===== src/rtl/wb_dma.sv =====
// Wishbone block-copy initiator: reads a word from src, writes it to dst, repeats len times.
// Latency: bus strobe one cycle after an accepted start; 4 cycles per word with single-cycle acks.
// Backpressure: each access holds cyc/stb/adr until ack, err or the wait-counter timeout.
module wb_dma #(
    parameter int ADR_WIDTH = 32,
    parameter int DAT_WIDTH = 32,
    parameter int SEL_WIDTH = 4,
    parameter int LEN_WIDTH = 16,
    parameter int TIMEOUT   = 255
) (
    input  logic                 clk_i,
    input  logic                 rst_i,
    input  logic                 start_i,
    input  logic [ADR_WIDTH-1:0] src_adr_i,
    input  logic [ADR_WIDTH-1:0] dst_adr_i,
    input  logic [LEN_WIDTH-1:0] len_i,
    output logic                 busy_o,
    output logic                 done_o,
    output logic                 err_o,
    output logic                 dma_cyc_o,
    output logic                 dma_stb_o,
    output logic                 dma_we_o,
    output logic [SEL_WIDTH-1:0] dma_sel_o,
    output logic [ADR_WIDTH-1:0] dma_adr_o,
    output logic [DAT_WIDTH-1:0] dma_dat_o,
    input  logic [DAT_WIDTH-1:0] dma_dat_i,
    input  logic                 dma_ack_i,
    input  logic                 dma_err_i
);

    localparam int TW = (TIMEOUT < 2) ? 1 : $clog2(TIMEOUT + 1);

    typedef enum logic [2:0] {IDLE, RD, RGAP, WR, WGAP} state_t;

    state_t               state, state_d;
    logic [ADR_WIDTH-1:0] src_ptr, src_d, dst_ptr, dst_d, adr_d;
    logic [LEN_WIDTH-1:0] cnt, cnt_d;
    logic [TW-1:0]        wait_cnt, wait_d;
    logic [DAT_WIDTH-1:0] dat_d;
    logic                 done_d, err_d, stb_d, we_d, stb_q;
    logic                 abort, timeout_hit;

    // Abort on the cycle the counter would reach TIMEOUT, so stb is high for exactly TIMEOUT cycles.
    assign timeout_hit = (TIMEOUT != 0) && (wait_cnt == TW'(TIMEOUT - 1));

    always_comb begin
        state_d = state;
        src_d   = src_ptr;
        dst_d   = dst_ptr;
        cnt_d   = cnt;
        wait_d  = wait_cnt;
        dat_d   = dma_dat_o;
        done_d  = 1'b0;
        err_d   = err_o;
        abort   = 1'b0;

        case (state)
            IDLE: begin
                if (start_i) begin
                    err_d = 1'b0;
                    if (len_i != '0) begin
                        src_d   = src_adr_i;
                        dst_d   = dst_adr_i;
                        cnt_d   = len_i;
                        wait_d  = '0;
                        state_d = RD;
                    end else begin
                        done_d = 1'b1;
                    end
                end
            end
            RD: begin
                if (dma_err_i) begin
                    abort = 1'b1;
                end else if (dma_ack_i) begin
                    dat_d   = dma_dat_i;
                    src_d   = src_ptr + ADR_WIDTH'(SEL_WIDTH);
                    state_d = RGAP;
                end else if (timeout_hit) begin
                    abort = 1'b1;
                end else begin
                    wait_d = wait_cnt + 1'b1;
                end
            end
            RGAP: begin
                wait_d  = '0;
                state_d = WR;
            end
            WR: begin
                if (dma_err_i) begin
                    abort = 1'b1;
                end else if (dma_ack_i) begin
                    dst_d = dst_ptr + ADR_WIDTH'(SEL_WIDTH);
                    cnt_d = cnt - 1'b1;
                    if (cnt == LEN_WIDTH'(1)) begin
                        done_d  = 1'b1;
                        state_d = IDLE;
                    end else begin
                        state_d = WGAP;
                    end
                end else if (timeout_hit) begin
                    abort = 1'b1;
                end else begin
                    wait_d = wait_cnt + 1'b1;
                end
            end
            WGAP: begin
                wait_d  = '0;
                state_d = RD;
            end
            default: state_d = IDLE;
        endcase

        // Pointers and count keep their pre-abort values.
        if (abort) begin
            state_d = IDLE;
            done_d  = 1'b1;
            err_d   = 1'b1;
        end

        stb_d = (state_d == RD) || (state_d == WR);
        we_d  = (state_d == WR);
        if (state_d == RD)
            adr_d = src_d;
        else if (state_d == WR)
            adr_d = dst_d;
        else
            adr_d = dma_adr_o;
    end

    always_ff @(posedge clk_i) begin
        if (rst_i) begin
            state     <= IDLE;
            src_ptr   <= '0;
            dst_ptr   <= '0;
            cnt       <= '0;
            wait_cnt  <= '0;
            stb_q     <= 1'b0;
            dma_we_o  <= 1'b0;
            dma_sel_o <= '0;
            dma_adr_o <= '0;
            dma_dat_o <= '0;
            busy_o    <= 1'b0;
            done_o    <= 1'b0;
            err_o     <= 1'b0;
        end else begin
            state     <= state_d;
            src_ptr   <= src_d;
            dst_ptr   <= dst_d;
            cnt       <= cnt_d;
            wait_cnt  <= wait_d;
            stb_q     <= stb_d;
            dma_we_o  <= we_d;
            dma_sel_o <= stb_d ? '1 : '0;
            dma_adr_o <= adr_d;
            dma_dat_o <= dat_d;
            busy_o    <= (state_d != IDLE);
            done_o    <= done_d;
            err_o     <= err_d;
        end
    end

    assign dma_cyc_o = stb_q;
    assign dma_stb_o = stb_q;

endmodule

===== config.mk =====
export PLATFORM = ihp-sg13g2
export DESIGN_NAME = wb_dma
export DESIGN_NICKNAME = d
export VERILOG_FILES = /design/src/rtl/wb_dma.sv
export SDC_FILE = /design/constraint.sdc
export NUM_CORES = 1
export LEC_CHECK = 0
export BUFFER_PORTS_ARGS = -buffer_cell sg13g2_buf_2
export CAP_MARGIN = 20
export CORE_MARGIN = 20
export CORE_UTILIZATION = 50
export DETAILED_ROUTE_END_ITERATION = 8
export GPL_ROUTABILITY_DRIVEN = 0
export PLACE_DENSITY = 0.85
export SKIP_CTS_REPAIR_TIMING = 1
export SLEW_MARGIN = 20
export SYNTH_ARGS = -nofsm -noshare
export SYNTH_HDL_FRONTEND = slang
export SYNTH_SLANG_ARGS = --single-unit

===== constraint.sdc =====
create_clock -name clk_i -period 4.15 [get_ports clk_i]
set_clock_uncertainty 0.05 [all_clocks]
set_input_delay 0.83 -clock clk_i [delete_from_list [all_inputs] [get_ports clk_i]]
set_output_delay 0.83 -clock clk_i [all_outputs]
set_load 0.01 [all_outputs]

==> impl_metrics.py, run 1 <==
metrics = {
    "placement": {
        "hpwl_um": 33750,
        "port_buffers": 190,
        "place_area_um2": 19090,
    },
    "pwr": {
        "irDropWorstVdd_uv": 6277,
        "p_per_area_nw_per_um2": 209.7,
        "switchingPower_uw": 828.1,
        "clkPwrFrac_pct": 38.6,
        "p_leak_uw": 0.8368,
        "p_seq_share_pct": 52.0,
        "p_comb_share_pct": 9.4,
        "swShare_pct": 19.17,
        "fin_total_pwr_uw": 4319,
        "cell_internal_pwr_uw": 3490,
    },
    "grt": {
        "grt_max_degree": 17,
        "antenna_found_initial": 0,
        "track_usage_pct": 11.09,
        "grt_overflow": 0,
        "grt_first_pass_wirelength_um": 62580,
        "grt_pass1_vias": 9098,
    },
    "synth": {
        "synth_top_area_cell": "dfrbpq_1",
        "syn_inst": 1095,
        "netlist_area_um2": 16570,
        "yosysWarnings": 1,
        "synth_top_cell_area_share_pct": 47.02,
        "ys_seq_area_share_pct": 47.02,
        "avgSynthCellArea_um2": 15.13,
        "synth_area_leaders": "dfrbpq_1, nand2_1, a21oi_1, o21ai_1, nor2_1",
        "synth.distinct_cells": 36,
        "synth_ff_type": "dfrbpq_1",
        "ys_seq_elements": 159,
    },
    "floorplanning": {
        "initial_core_util_pct": 51.40,
        "coreArea_um2": 32230,
        "dieHeight_um": 222.0,
        "ioPinCount": 191,
        "core.rowCount": 47,
        "nWellTaps": 0,
        "die_w_um": 222.0,
        "die_area_um2": 49300,
    },
    "cts": {
        "cts_sinks": 159,
        "cts_root_buffer": "buf_8",
        "worstSkewPairLatency_ns": 0.37,
        "cts_tree": "built",
        "clockBufferDepth": 3,
        "htree_levels": 5,
        "clkTransAtPathRegs_ns": 0.02,
        "cts_made_buffers": 49,
    },
    "routing": {
        "first_iter_violations": 623,
        "first_pass_iters": 5,
        "vias": 9251,
        "wl_um": 41720,
        "drc": 0,
        "antenna_left": 0,
        "wl_per_cell_um": 28.23,
        "viasPerCell": 6.259,
    },
    "sta": {
        "fin_crit_sh_pct": 68.17,
        "max_slew_margin_pct": 77.59,
        "rsz0062_at_grt": "no",
        "drv_fanout": 1,
        "totalNegativeSetupSlack_ns": 0,
        "setup_viol": 0,
        "finalHoldViolCount": 0,
        "min_period_ns": 2.829,
        "worstMarginPinSlew_ns": 0.5618,
        "finalMaxSlewViolations": 0,
        "fmax_mhz": 353.5,
    },
    "critical_path": {
        "worstPathRequired_ns": 4.34,
        "cp-start-kind": "input pin",
        "timing.rr.start": "state[1]",
        "ff2ff_path_depth": 11,
        "worstSetupPathType": "input pin to register",
        "crit_fanout": 8,
        "critPathArrivalTime_ns": 3.02,
        "end_kind": "register",
        "r2r_setup_slack_ns": 1.79,
        "r2r_end": "dma_adr_o[18]",
    },
    "worst_hold_path": {
        "hold_start": "dma_dat_o[12]",
        "hold_end": "dma_dat_o[12]",
        "holdCritPathClass": "register to register",
        "min_delay_path_depth": 2,
    },
    "layout": {
        "synthToLayoutAreaGrowth_pct": 24.32,
        "drive_above_1_share_pct": 17.12,
        "nets": 1596,
        "final_cell_mix": "buf_2, dfrbpq_1, tiehi",
        "final_common_cell": "buf_2",
        "diodes": 0,
        "finalInstanceArea_um2": 20600,
    },
    "status": {
        "outcome": "finished, violations left",
        "violations": "fanout limit",
    },
    "run": {
        "max_cap_viol_count": 0,
    },
}
[layout make-up]
type,instances,area (um^2)
Clock inverter,1,5.443
Sequential cell,159,7789
Timing Repair Buffer,275,2342
Multi-Input combinational cell,800,7611
Fill cell,1673,11640
Clock buffer,49,1504
Tie cell,159,1154
Inverter,35,192.3
[cells by family (layout without fill, tap and decap cells)]
kind of cell,after synthesis,in the layout,share of synthesized area (%)
and+or+nand+nor,512,512,27.41
other,1,159,0.04381
buffers and inverters,135,360,7.009
DFF,159,159,47.02
xor gates and xnor gates,1,1,0.08761
AOI/OAI and AO/OA,267,267,16.00
muxes,20,20,2.431
[critical path: stages]
cell and delay (ns):
buf_2 0.06, nor4_1 0.24, nand4_1 0.55, nand2_2 0.26, buf_2 0.20, buf_1 0.16
buf_1 0.21, nand3_1 0.21, mux2_1 0.19, o21ai_1 0.09
[Yosys cell counts (2+ instances only)]
cell type / number
dfrbpq_1: 159
nand2_1: 154
a21oi_1: 112
nor2_1: 97
o21ai_1: 79
buf_1: 54
nand3_1: 51
a22oi_1: 44
inv_1: 34
nor3_1: 28
and2_1: 26
nand4_1: 26
buf_2: 25
nor2b_1: 23
nand2b_1: 22
nor4_1: 21
nand3b_1: 20
a221oi_1: 19
mux2_1: 18
buf_4: 16
a21o_1: 13
and3_1: 10
or2_1: 10
and4_1: 6
nor4_2: 6
buf_8: 5
or4_1: 4
nand2_2: 3
mux4_1: 2
or3_1: 2
[state kept, by name, indices dropped and copies added (netlist names)]
name       cells
wait_cnt       8
state          2
dma_adr_o     32
done_o         1
dma_we_o       1
cnt           16
busy_o         1
src_ptr       32
err_o          1
dst_ptr       32
dma_dat_o     32
dma_sel_o      1
[metrics by stage]
step / hold slack [ns] / cells / setup WS, ns / util, %
finish: 0.2433 / 1478 / 1.321 / 63.90
global route: 0.2662 / 1478 / 1.247 / 63.90
CTS: 0.2465 / 1478 / 1.425 / 63.90
detailed placement: 0.2400 / 1428 / 1.038 / 59.22
global placement: 0.2348 / 1428 / 1.068 / 59.22
floorplan: 0.2273 / 1253 / 2.037 / -
[worst max path at each step]
stage / startpoint / to / slack (ns)
2_1_floorplan: len_i[11] / dma_adr_o[23] / 2.04
3_3_place_gp: len_i[3] / dma_adr_o[16] / 1.07
3_5_place_dp: len_i[3] / dma_adr_o[16] / 1.04
4_1_cts: len_i[3] / dma_adr_o[19] / 1.42
5_1_grt: len_i[3] / dma_adr_o[31] / 1.25
6_report: len_i[3] / dma_adr_o[16] / 1.32
[metal layers]
layer,vias to the layer above,GRT usage [%],routed length [um]
Metal5,-,0,29
Metal1,4572,-,-
Metal3,406,17.88,19270
Metal2,4262,27.09,19960
Metal4,11,0.3872,2462
[power by group through the flow]
stage	Sequential, uW	Clock, uW	Combinational (uW)
floorplan	2250	0	258
global placement	2260	0	390
detailed placement	2260	0	398
CTS	2240	1670	400
global route	2250	1750	447
finish	2240	1670	408
No activity file was read; power rests on OpenSTA's default activity.
==> inputs of run 2 (changes only) <==
--- a/config.mk
+++ b/config.mk
@@ -11,7 +11,7 @@
 export CORE_UTILIZATION = 50
 export DETAILED_ROUTE_END_ITERATION = 8
 export GPL_ROUTABILITY_DRIVEN = 0
-export PLACE_DENSITY = 0.85
+export PLACE_DENSITY = 0.88
 export SKIP_CTS_REPAIR_TIMING = 1
 export SLEW_MARGIN = 20
 export SYNTH_ARGS = -nofsm -noshare
==> constraint.sdc (replaced) <==
create_clock -name clk_i -period 2.3 [get_ports clk_i]
set_clock_uncertainty 0.05 [all_clocks]
set_input_delay 0.46 -clock clk_i [delete_from_list [all_inputs] [get_ports clk_i]]
set_output_delay 0.46 -clock clk_i [all_outputs]
set_load 0.01 [all_outputs]
==> run 2 against run 1 <==
Net effect: the run still ends with fanout limit unresolved; count of clock-buffer cells in the layout unchanged; first-iteration DRC count is 5.5% higher; wire length fell by 0.33%; final area up 0.81%; largest cell class unchanged.
==> impl_metrics.py, run 2 (synthesis results as in run 1) <==
metrics = {
    "pwr": {
        "p_leak_uw": 0.8346,
        "p_per_area_nw_per_um2": 375.7,
        "irDropWorstVdd_uv": 14560,
    },
    "floorplanning": {
        "die_area_um2": 49300,
        "coreArea_um2": 32230,
        "core.rowCount": 47,
        "ioPinCount": 191,
        "dieHeight_um": 222.0,
        "die_w_um": 222.0,
        "initial_core_util_pct": 51.40,
        "nWellTaps": 0,
    },
    "cts": {
        "clockBufferDepth": 3,
        "cts_tree": "built",
        "cts_sinks": 159,
        "cts_made_buffers": 49,
        "htree_levels": 5,
        "clkTransAtPathRegs_ns": 0.03,
        "worstSkewPairLatency_ns": 0.37,
        "cts_root_buffer": "buf_8",
    },
    "routing": {
        "vias": 9244,
        "antenna_left": 0,
        "wl_um": 41580,
        "drc": 0,
        "wl_per_cell_um": 27.79,
        "viasPerCell": 6.179,
        "first_pass_iters": 5,
        "first_iter_violations": 657,
    },
    "grt": {
        "grt_pass1_vias": 8909,
        "track_usage_pct": 11.03,
        "antenna_found_initial": 0,
        "grt_max_degree": 17,
        "grt_first_pass_wirelength_um": 62380,
        "grt_overflow": 0,
    },
    "placement": {
        "port_buffers": 190,
        "pre_cts_ws_ns": 0.1586,
        "hpwl_um": 33800,
    },
    "critical_path": {
        "critPathArrivalTime_ns": 2.25,
        "worstSetupPathType": "register to register",
        "end_kind": "register",
        "cp-start-kind": "register",
        "worstPathCellList": "buf_1 > inv_1 > nor2_1 > o21ai_1 > nand2_1 > nor3_1 > buf_1 > inv_1 > o21ai_1",
        "worstPathRequired_ns": 2.48,
        "slowest_stage": "nor3_1",
        "critPathMaxStageDelay_ns": 0.36,
        "crit_fanout": 8,
    },
    "sta": {
        "fmax_mhz": 482.3,
        "finalHoldViolCount": 0,
        "totalNegativeSetupSlack_ns": 0,
        "rsz0062_at_grt": "no",
        "setup_slack_ns": 0.2265,
        "finalMaxSlewViolations": 0,
        "min_period_ns": 2.073,
        "worstMarginPinSlew_ns": 0.5111,
        "fin_crit_sh_pct": 90.15,
        "drv_fanout": 1,
        "max_slew_margin_pct": 79.62,
        "setup_viol": 0,
    },
    "run": {
        "max_cap_viol_count": 0,
    },
    "worst_hold_path": {
        "holdCritPathClass": "input pin to register",
    },
    "layout": {
        "diodes": 0,
        "nets": 1614,
        "final_common_cell": "buf_2",
        "drive_above_1_share_pct": 17.51,
        "final_cell_mix": "buf_2, dfrbpq_1, tiehi",
        "synthToLayoutAreaGrowth_pct": 25.33,
        "fill_cells": 1643,
    },
    "status": {
        "outcome": "finished, violations left",
        "violations": "fanout limit",
    },
}
run 2: worst paths after layout:
| path | from | to | slack (ns) | cells after the start |
|---|---|---|---|---|
| hold reg to reg | dma_adr_o[22] | dma_adr_o[22] | 0.24 | 2 |
| setup / recovery | dma_sel_o[2] | dma_adr_o[27] | 0.23 | 9 |
| hold / removal | dma_dat_i[5] | dma_dat_o[5] | 0.21 | 3 |
| setup reg to reg | dma_sel_o[2] | dma_adr_o[27] | 0.23 | 9 |
run 2: worst max-delay path: cells and delay by family (launching register included):
family	cells	cell delay, ns
simple gates	3	0.82
buf+inv	4	0.65
compound gates	2	0.22
flops	1	0.20
run 2: layout make-up:
| type | instances | area, um^2 | area share [%] |
|---|---|---|---|
| Clock buffer | 49 | 1504 | 7.243 |
| Timing Repair Buffer | 293 | 2509 | 12.08 |
| Tie cell | 159 | 1154 | 5.557 |
| Inverter | 35 | 192.3 | 0.9262 |
| Sequential cell | 159 | 7789 | 37.51 |
| Multi-Input combinational cell | 800 | 7611 | 36.65 |
| Clock inverter | 1 | 5.443 | 0.02621 |
run 2: power by group:
part / switching (uW) / total [uW] / internal (uW)
logic: 459 / 749 / 290
clock network: 941 / 3000 / 2060
registers: 91.1 / 4050 / 3960
run 2: metrics by stage:
step | cells | total power, uW | utilization (%) | hold WS (ns) | area [um^2]
2_1_floorplan | 1253 | 4517 | - | 0.2273 | 17720
3_3_place_gp | 1446 | 4784 | 59.74 | 0.2348 | 19260
3_5_place_dp | 1446 | 4808 | 59.74 | 0.2393 | 19260
4_1_cts | 1496 | 7801 | 64.42 | 0.1853 | 20770
5_1_grt | 1496 | 8030 | 64.42 | 0.1802 | 20770
6_report | 1496 | 7801 | 64.42 | 0.2135 | 20770
run 2: metal layers:
| layer | global-route usage, % | vias to the layer above | wire [um] |
|---|---|---|---|
| Metal1 | - | 4603 | - |
| Metal2 | 27.34 | 4190 | 19910 |
| Metal3 | 17.17 | 447 | 18520 |
| Metal4 | 0.8104 | 4 | 3131 |
| Metal5 | 0 | - | 20 |
==> inputs of run 3 (changes only) <==
--- a/config.mk
+++ b/config.mk
@@ -7,8 +7,8 @@
 export LEC_CHECK = 0
 export BUFFER_PORTS_ARGS = -buffer_cell sg13g2_buf_2
 export CAP_MARGIN = 20
-export CORE_MARGIN = 20
 export CORE_UTILIZATION = 50
+export CTS_CLUSTER_DIAMETER = 80
 export DETAILED_ROUTE_END_ITERATION = 8
 export GPL_ROUTABILITY_DRIVEN = 0
 export PLACE_DENSITY = 0.88
==> run 3 against run 2 <==
Net effect: the run still ends with fanout limit unresolved; clock power is essentially flat; via count grew 0.71%; total power grew 0.11%; setup slack lost 0.0048 ns; utilization grew 0.10 points; register-to-register slack is essentially flat; die area shrank 4.5%; sequential share of layout area shrank 0.059 points; wire length grew 1.4%; worst hold slack lost 0.0024 ns; fmax shrank 0.23%.
==> impl_metrics.py, run 3 (synthesis results as in run 1) <==
metrics = {
    "critical_path": {
        "cp-start-kind": "register",
        "worstPathRequired_ns": 2.50,
        "timing.rr.start": "state[1]",
        "path_common_cell": "buf_1",
        "worstSetupStartpoint": "state[1]",
        "crit_buf_inv": 4,
        "crit_fanout": 8,
        "r2r_setup_slack_ns": 0.22,
        "cp_top_family": "simple AND/OR/NAND/NOR gates",
        "slowest_stage": "nor2_1",
        "ff2ff_path_depth": 9,
        "cp.depth": 9,
        "worstPathCellList": "nor3_1 > nand2_2 > nor2_1 > buf_4 > buf_2 > buf_1 > buf_1 > nand2_1 > a21oi_1",
        "critPathArrivalTime_ns": 2.28,
        "worstSetupPathType": "register to register",
        "critPathMaxStageDelay_ns": 0.29,
        "worstSetupEndpoint": "dst_ptr[26]",
        "r2r_end": "dst_ptr[26]",
        "end_kind": "register",
    },
    "layout": {
        "final_cells": 1495,
        "multiInputGateArea_um2": 7611,
        "final_cell_mix": "buf_2, dfrbpq_1, tiehi",
        "final_util_pct": 64.52,
        "final_common_cell": "buf_2",
        "diodes": 0,
        "synthToLayoutAreaGrowth_pct": 25.53,
        "regArea_um2": 7789,
        "nets": 1613,
        "fill_cells": 1609,
        "drive_above_1_share_pct": 17.99,
    },
    "floorplanning": {
        "initial_core_util_pct": 51.40,
        "die_w_um": 217.0,
        "die_area_um2": 47110,
        "ioPinCount": 191,
        "nWellTaps": 0,
        "coreArea_um2": 32230,
        "core.rowCount": 47,
        "dieHeight_um": 217.0,
    },
    "grt": {
        "grt_pass1_vias": 9216,
        "grt_first_pass_wirelength_um": 64070,
        "track_usage_pct": 11.74,
        "antenna_found_initial": 0,
        "grt_max_degree": 17,
        "grt_overflow": 0,
    },
    "cts": {
        "htree_levels": 5,
        "worstSkewPairLatency_ns": 0.37,
        "cts_tree": "built",
        "clockBufferDepth": 3,
        "cts_made_buffers": 49,
        "clkTransAtPathRegs_ns": 0.03,
        "cts_sinks": 159,
        "cts_root_buffer": "buf_8",
    },
    "sta": {
        "min_period_ns": 2.078,
        "finalMaxSlewViolations": 0,
        "fin_crit_sh_pct": 90.36,
        "fmax_mhz": 481.2,
        "timing.hold.ws_ns": 0.2111,
        "drv_fanout": 1,
        "worstMarginPinSlew_ns": 0.4337,
        "totalNegativeSetupSlack_ns": 0,
        "finalHoldViolCount": 0,
        "setup_viol": 0,
        "rsz0062_at_grt": "no",
        "max_slew_margin_pct": 82.70,
    },
    "routing": {
        "drc": 0,
        "vias": 9310,
        "wl_per_cell_um": 28.19,
        "first_pass_iters": 7,
        "wl_um": 42150,
        "viasPerCell": 6.227,
        "antenna_left": 0,
        "first_iter_violations": 743,
    },
    "status": {
        "outcome": "finished, violations left",
        "violations": "fanout limit",
    },
    "worst_hold_path": {
        "holdCritPathClass": "input pin to register",
        "hold_start": "dma_dat_i[28]",
    },
    "placement": {
        "hpwl_um": 34060,
        "port_buffers": 190,
        "place_inst": 1445,
    },
    "pwr": {
        "fin_total_pwr_uw": 7809,
        "irDropWorstVdd_uv": 4613,
        "p_leak_uw": 0.8421,
        "p_per_area_nw_per_um2": 375.5,
    },
    "run": {
        "max_cap_viol_count": 0,
    },
}
==> run 3: cell types whose count changed in the layout (fill, tap and decap cells not counted) <==
cell / change
buf_1: -8
buf_2: +2
buf_4: +5
==> run 3: how the worst min path moves through the flow <==
| stage | endpoint | slack (ns) | cells after the start |
|---|---|---|---|
| detailed placement | dma_dat_o[20] | 0.24 | 2 |
| floorplan | src_ptr[0] | 0.23 | 2 |
| finish | dma_dat_o[28] | 0.21 | 3 |
| CTS | dma_dat_o[28] | 0.18 | 3 |
| global route | dma_dat_o[2] | 0.18 | 3 |
| global placement | dma_dat_o[13] | 0.23 | 2 |
==> run 3: report_power, final <==
part           switching (uW)  total, uW  internal (uW)
Sequential               94.7       4050           3960
Combinational             464        759            295
Clock                     935       3000           2060
==> run 3: stage by stage <==
step	instance area (um^2)	worst slack, ns
2_1_floorplan	17720	0.5566
3_3_place_gp	19290	0.1955
3_5_place_dp	19290	0.1617
4_1_cts	20800	0.2769
5_1_grt	20800	0.07948
6_report	20800	0.2217
==> run 3: routing by layer <==
layer	wire, um	track usage [%]
Metal5	86	0
Metal4	3247	0.7631
Metal3	18500	18.44
Metal2	20310	28.98
==> run 3: layout make-up <==
class | count | share of cell area [%]
clock buffers | 49 | 7.232
clock inverters | 1 | 0.02617
repair buffers | 292 | 12.22
inverters | 35 | 0.9247
flip-flops and latches | 159 | 37.45
multi-input cells | 800 | 36.60
tie cells | 159 | 5.548
==> run 3: worst reg2reg max path, stage by stage (launching register included) <==
cell and delay, ns:
dfrbpq_1 0.24, nor3_1 0.22, nand2_2 0.27, nor2_1 0.29
buf_4 0.20, buf_2 0.14, buf_1 0.17, buf_1 0.18
nand2_1 0.12, a21oi_1 0.07
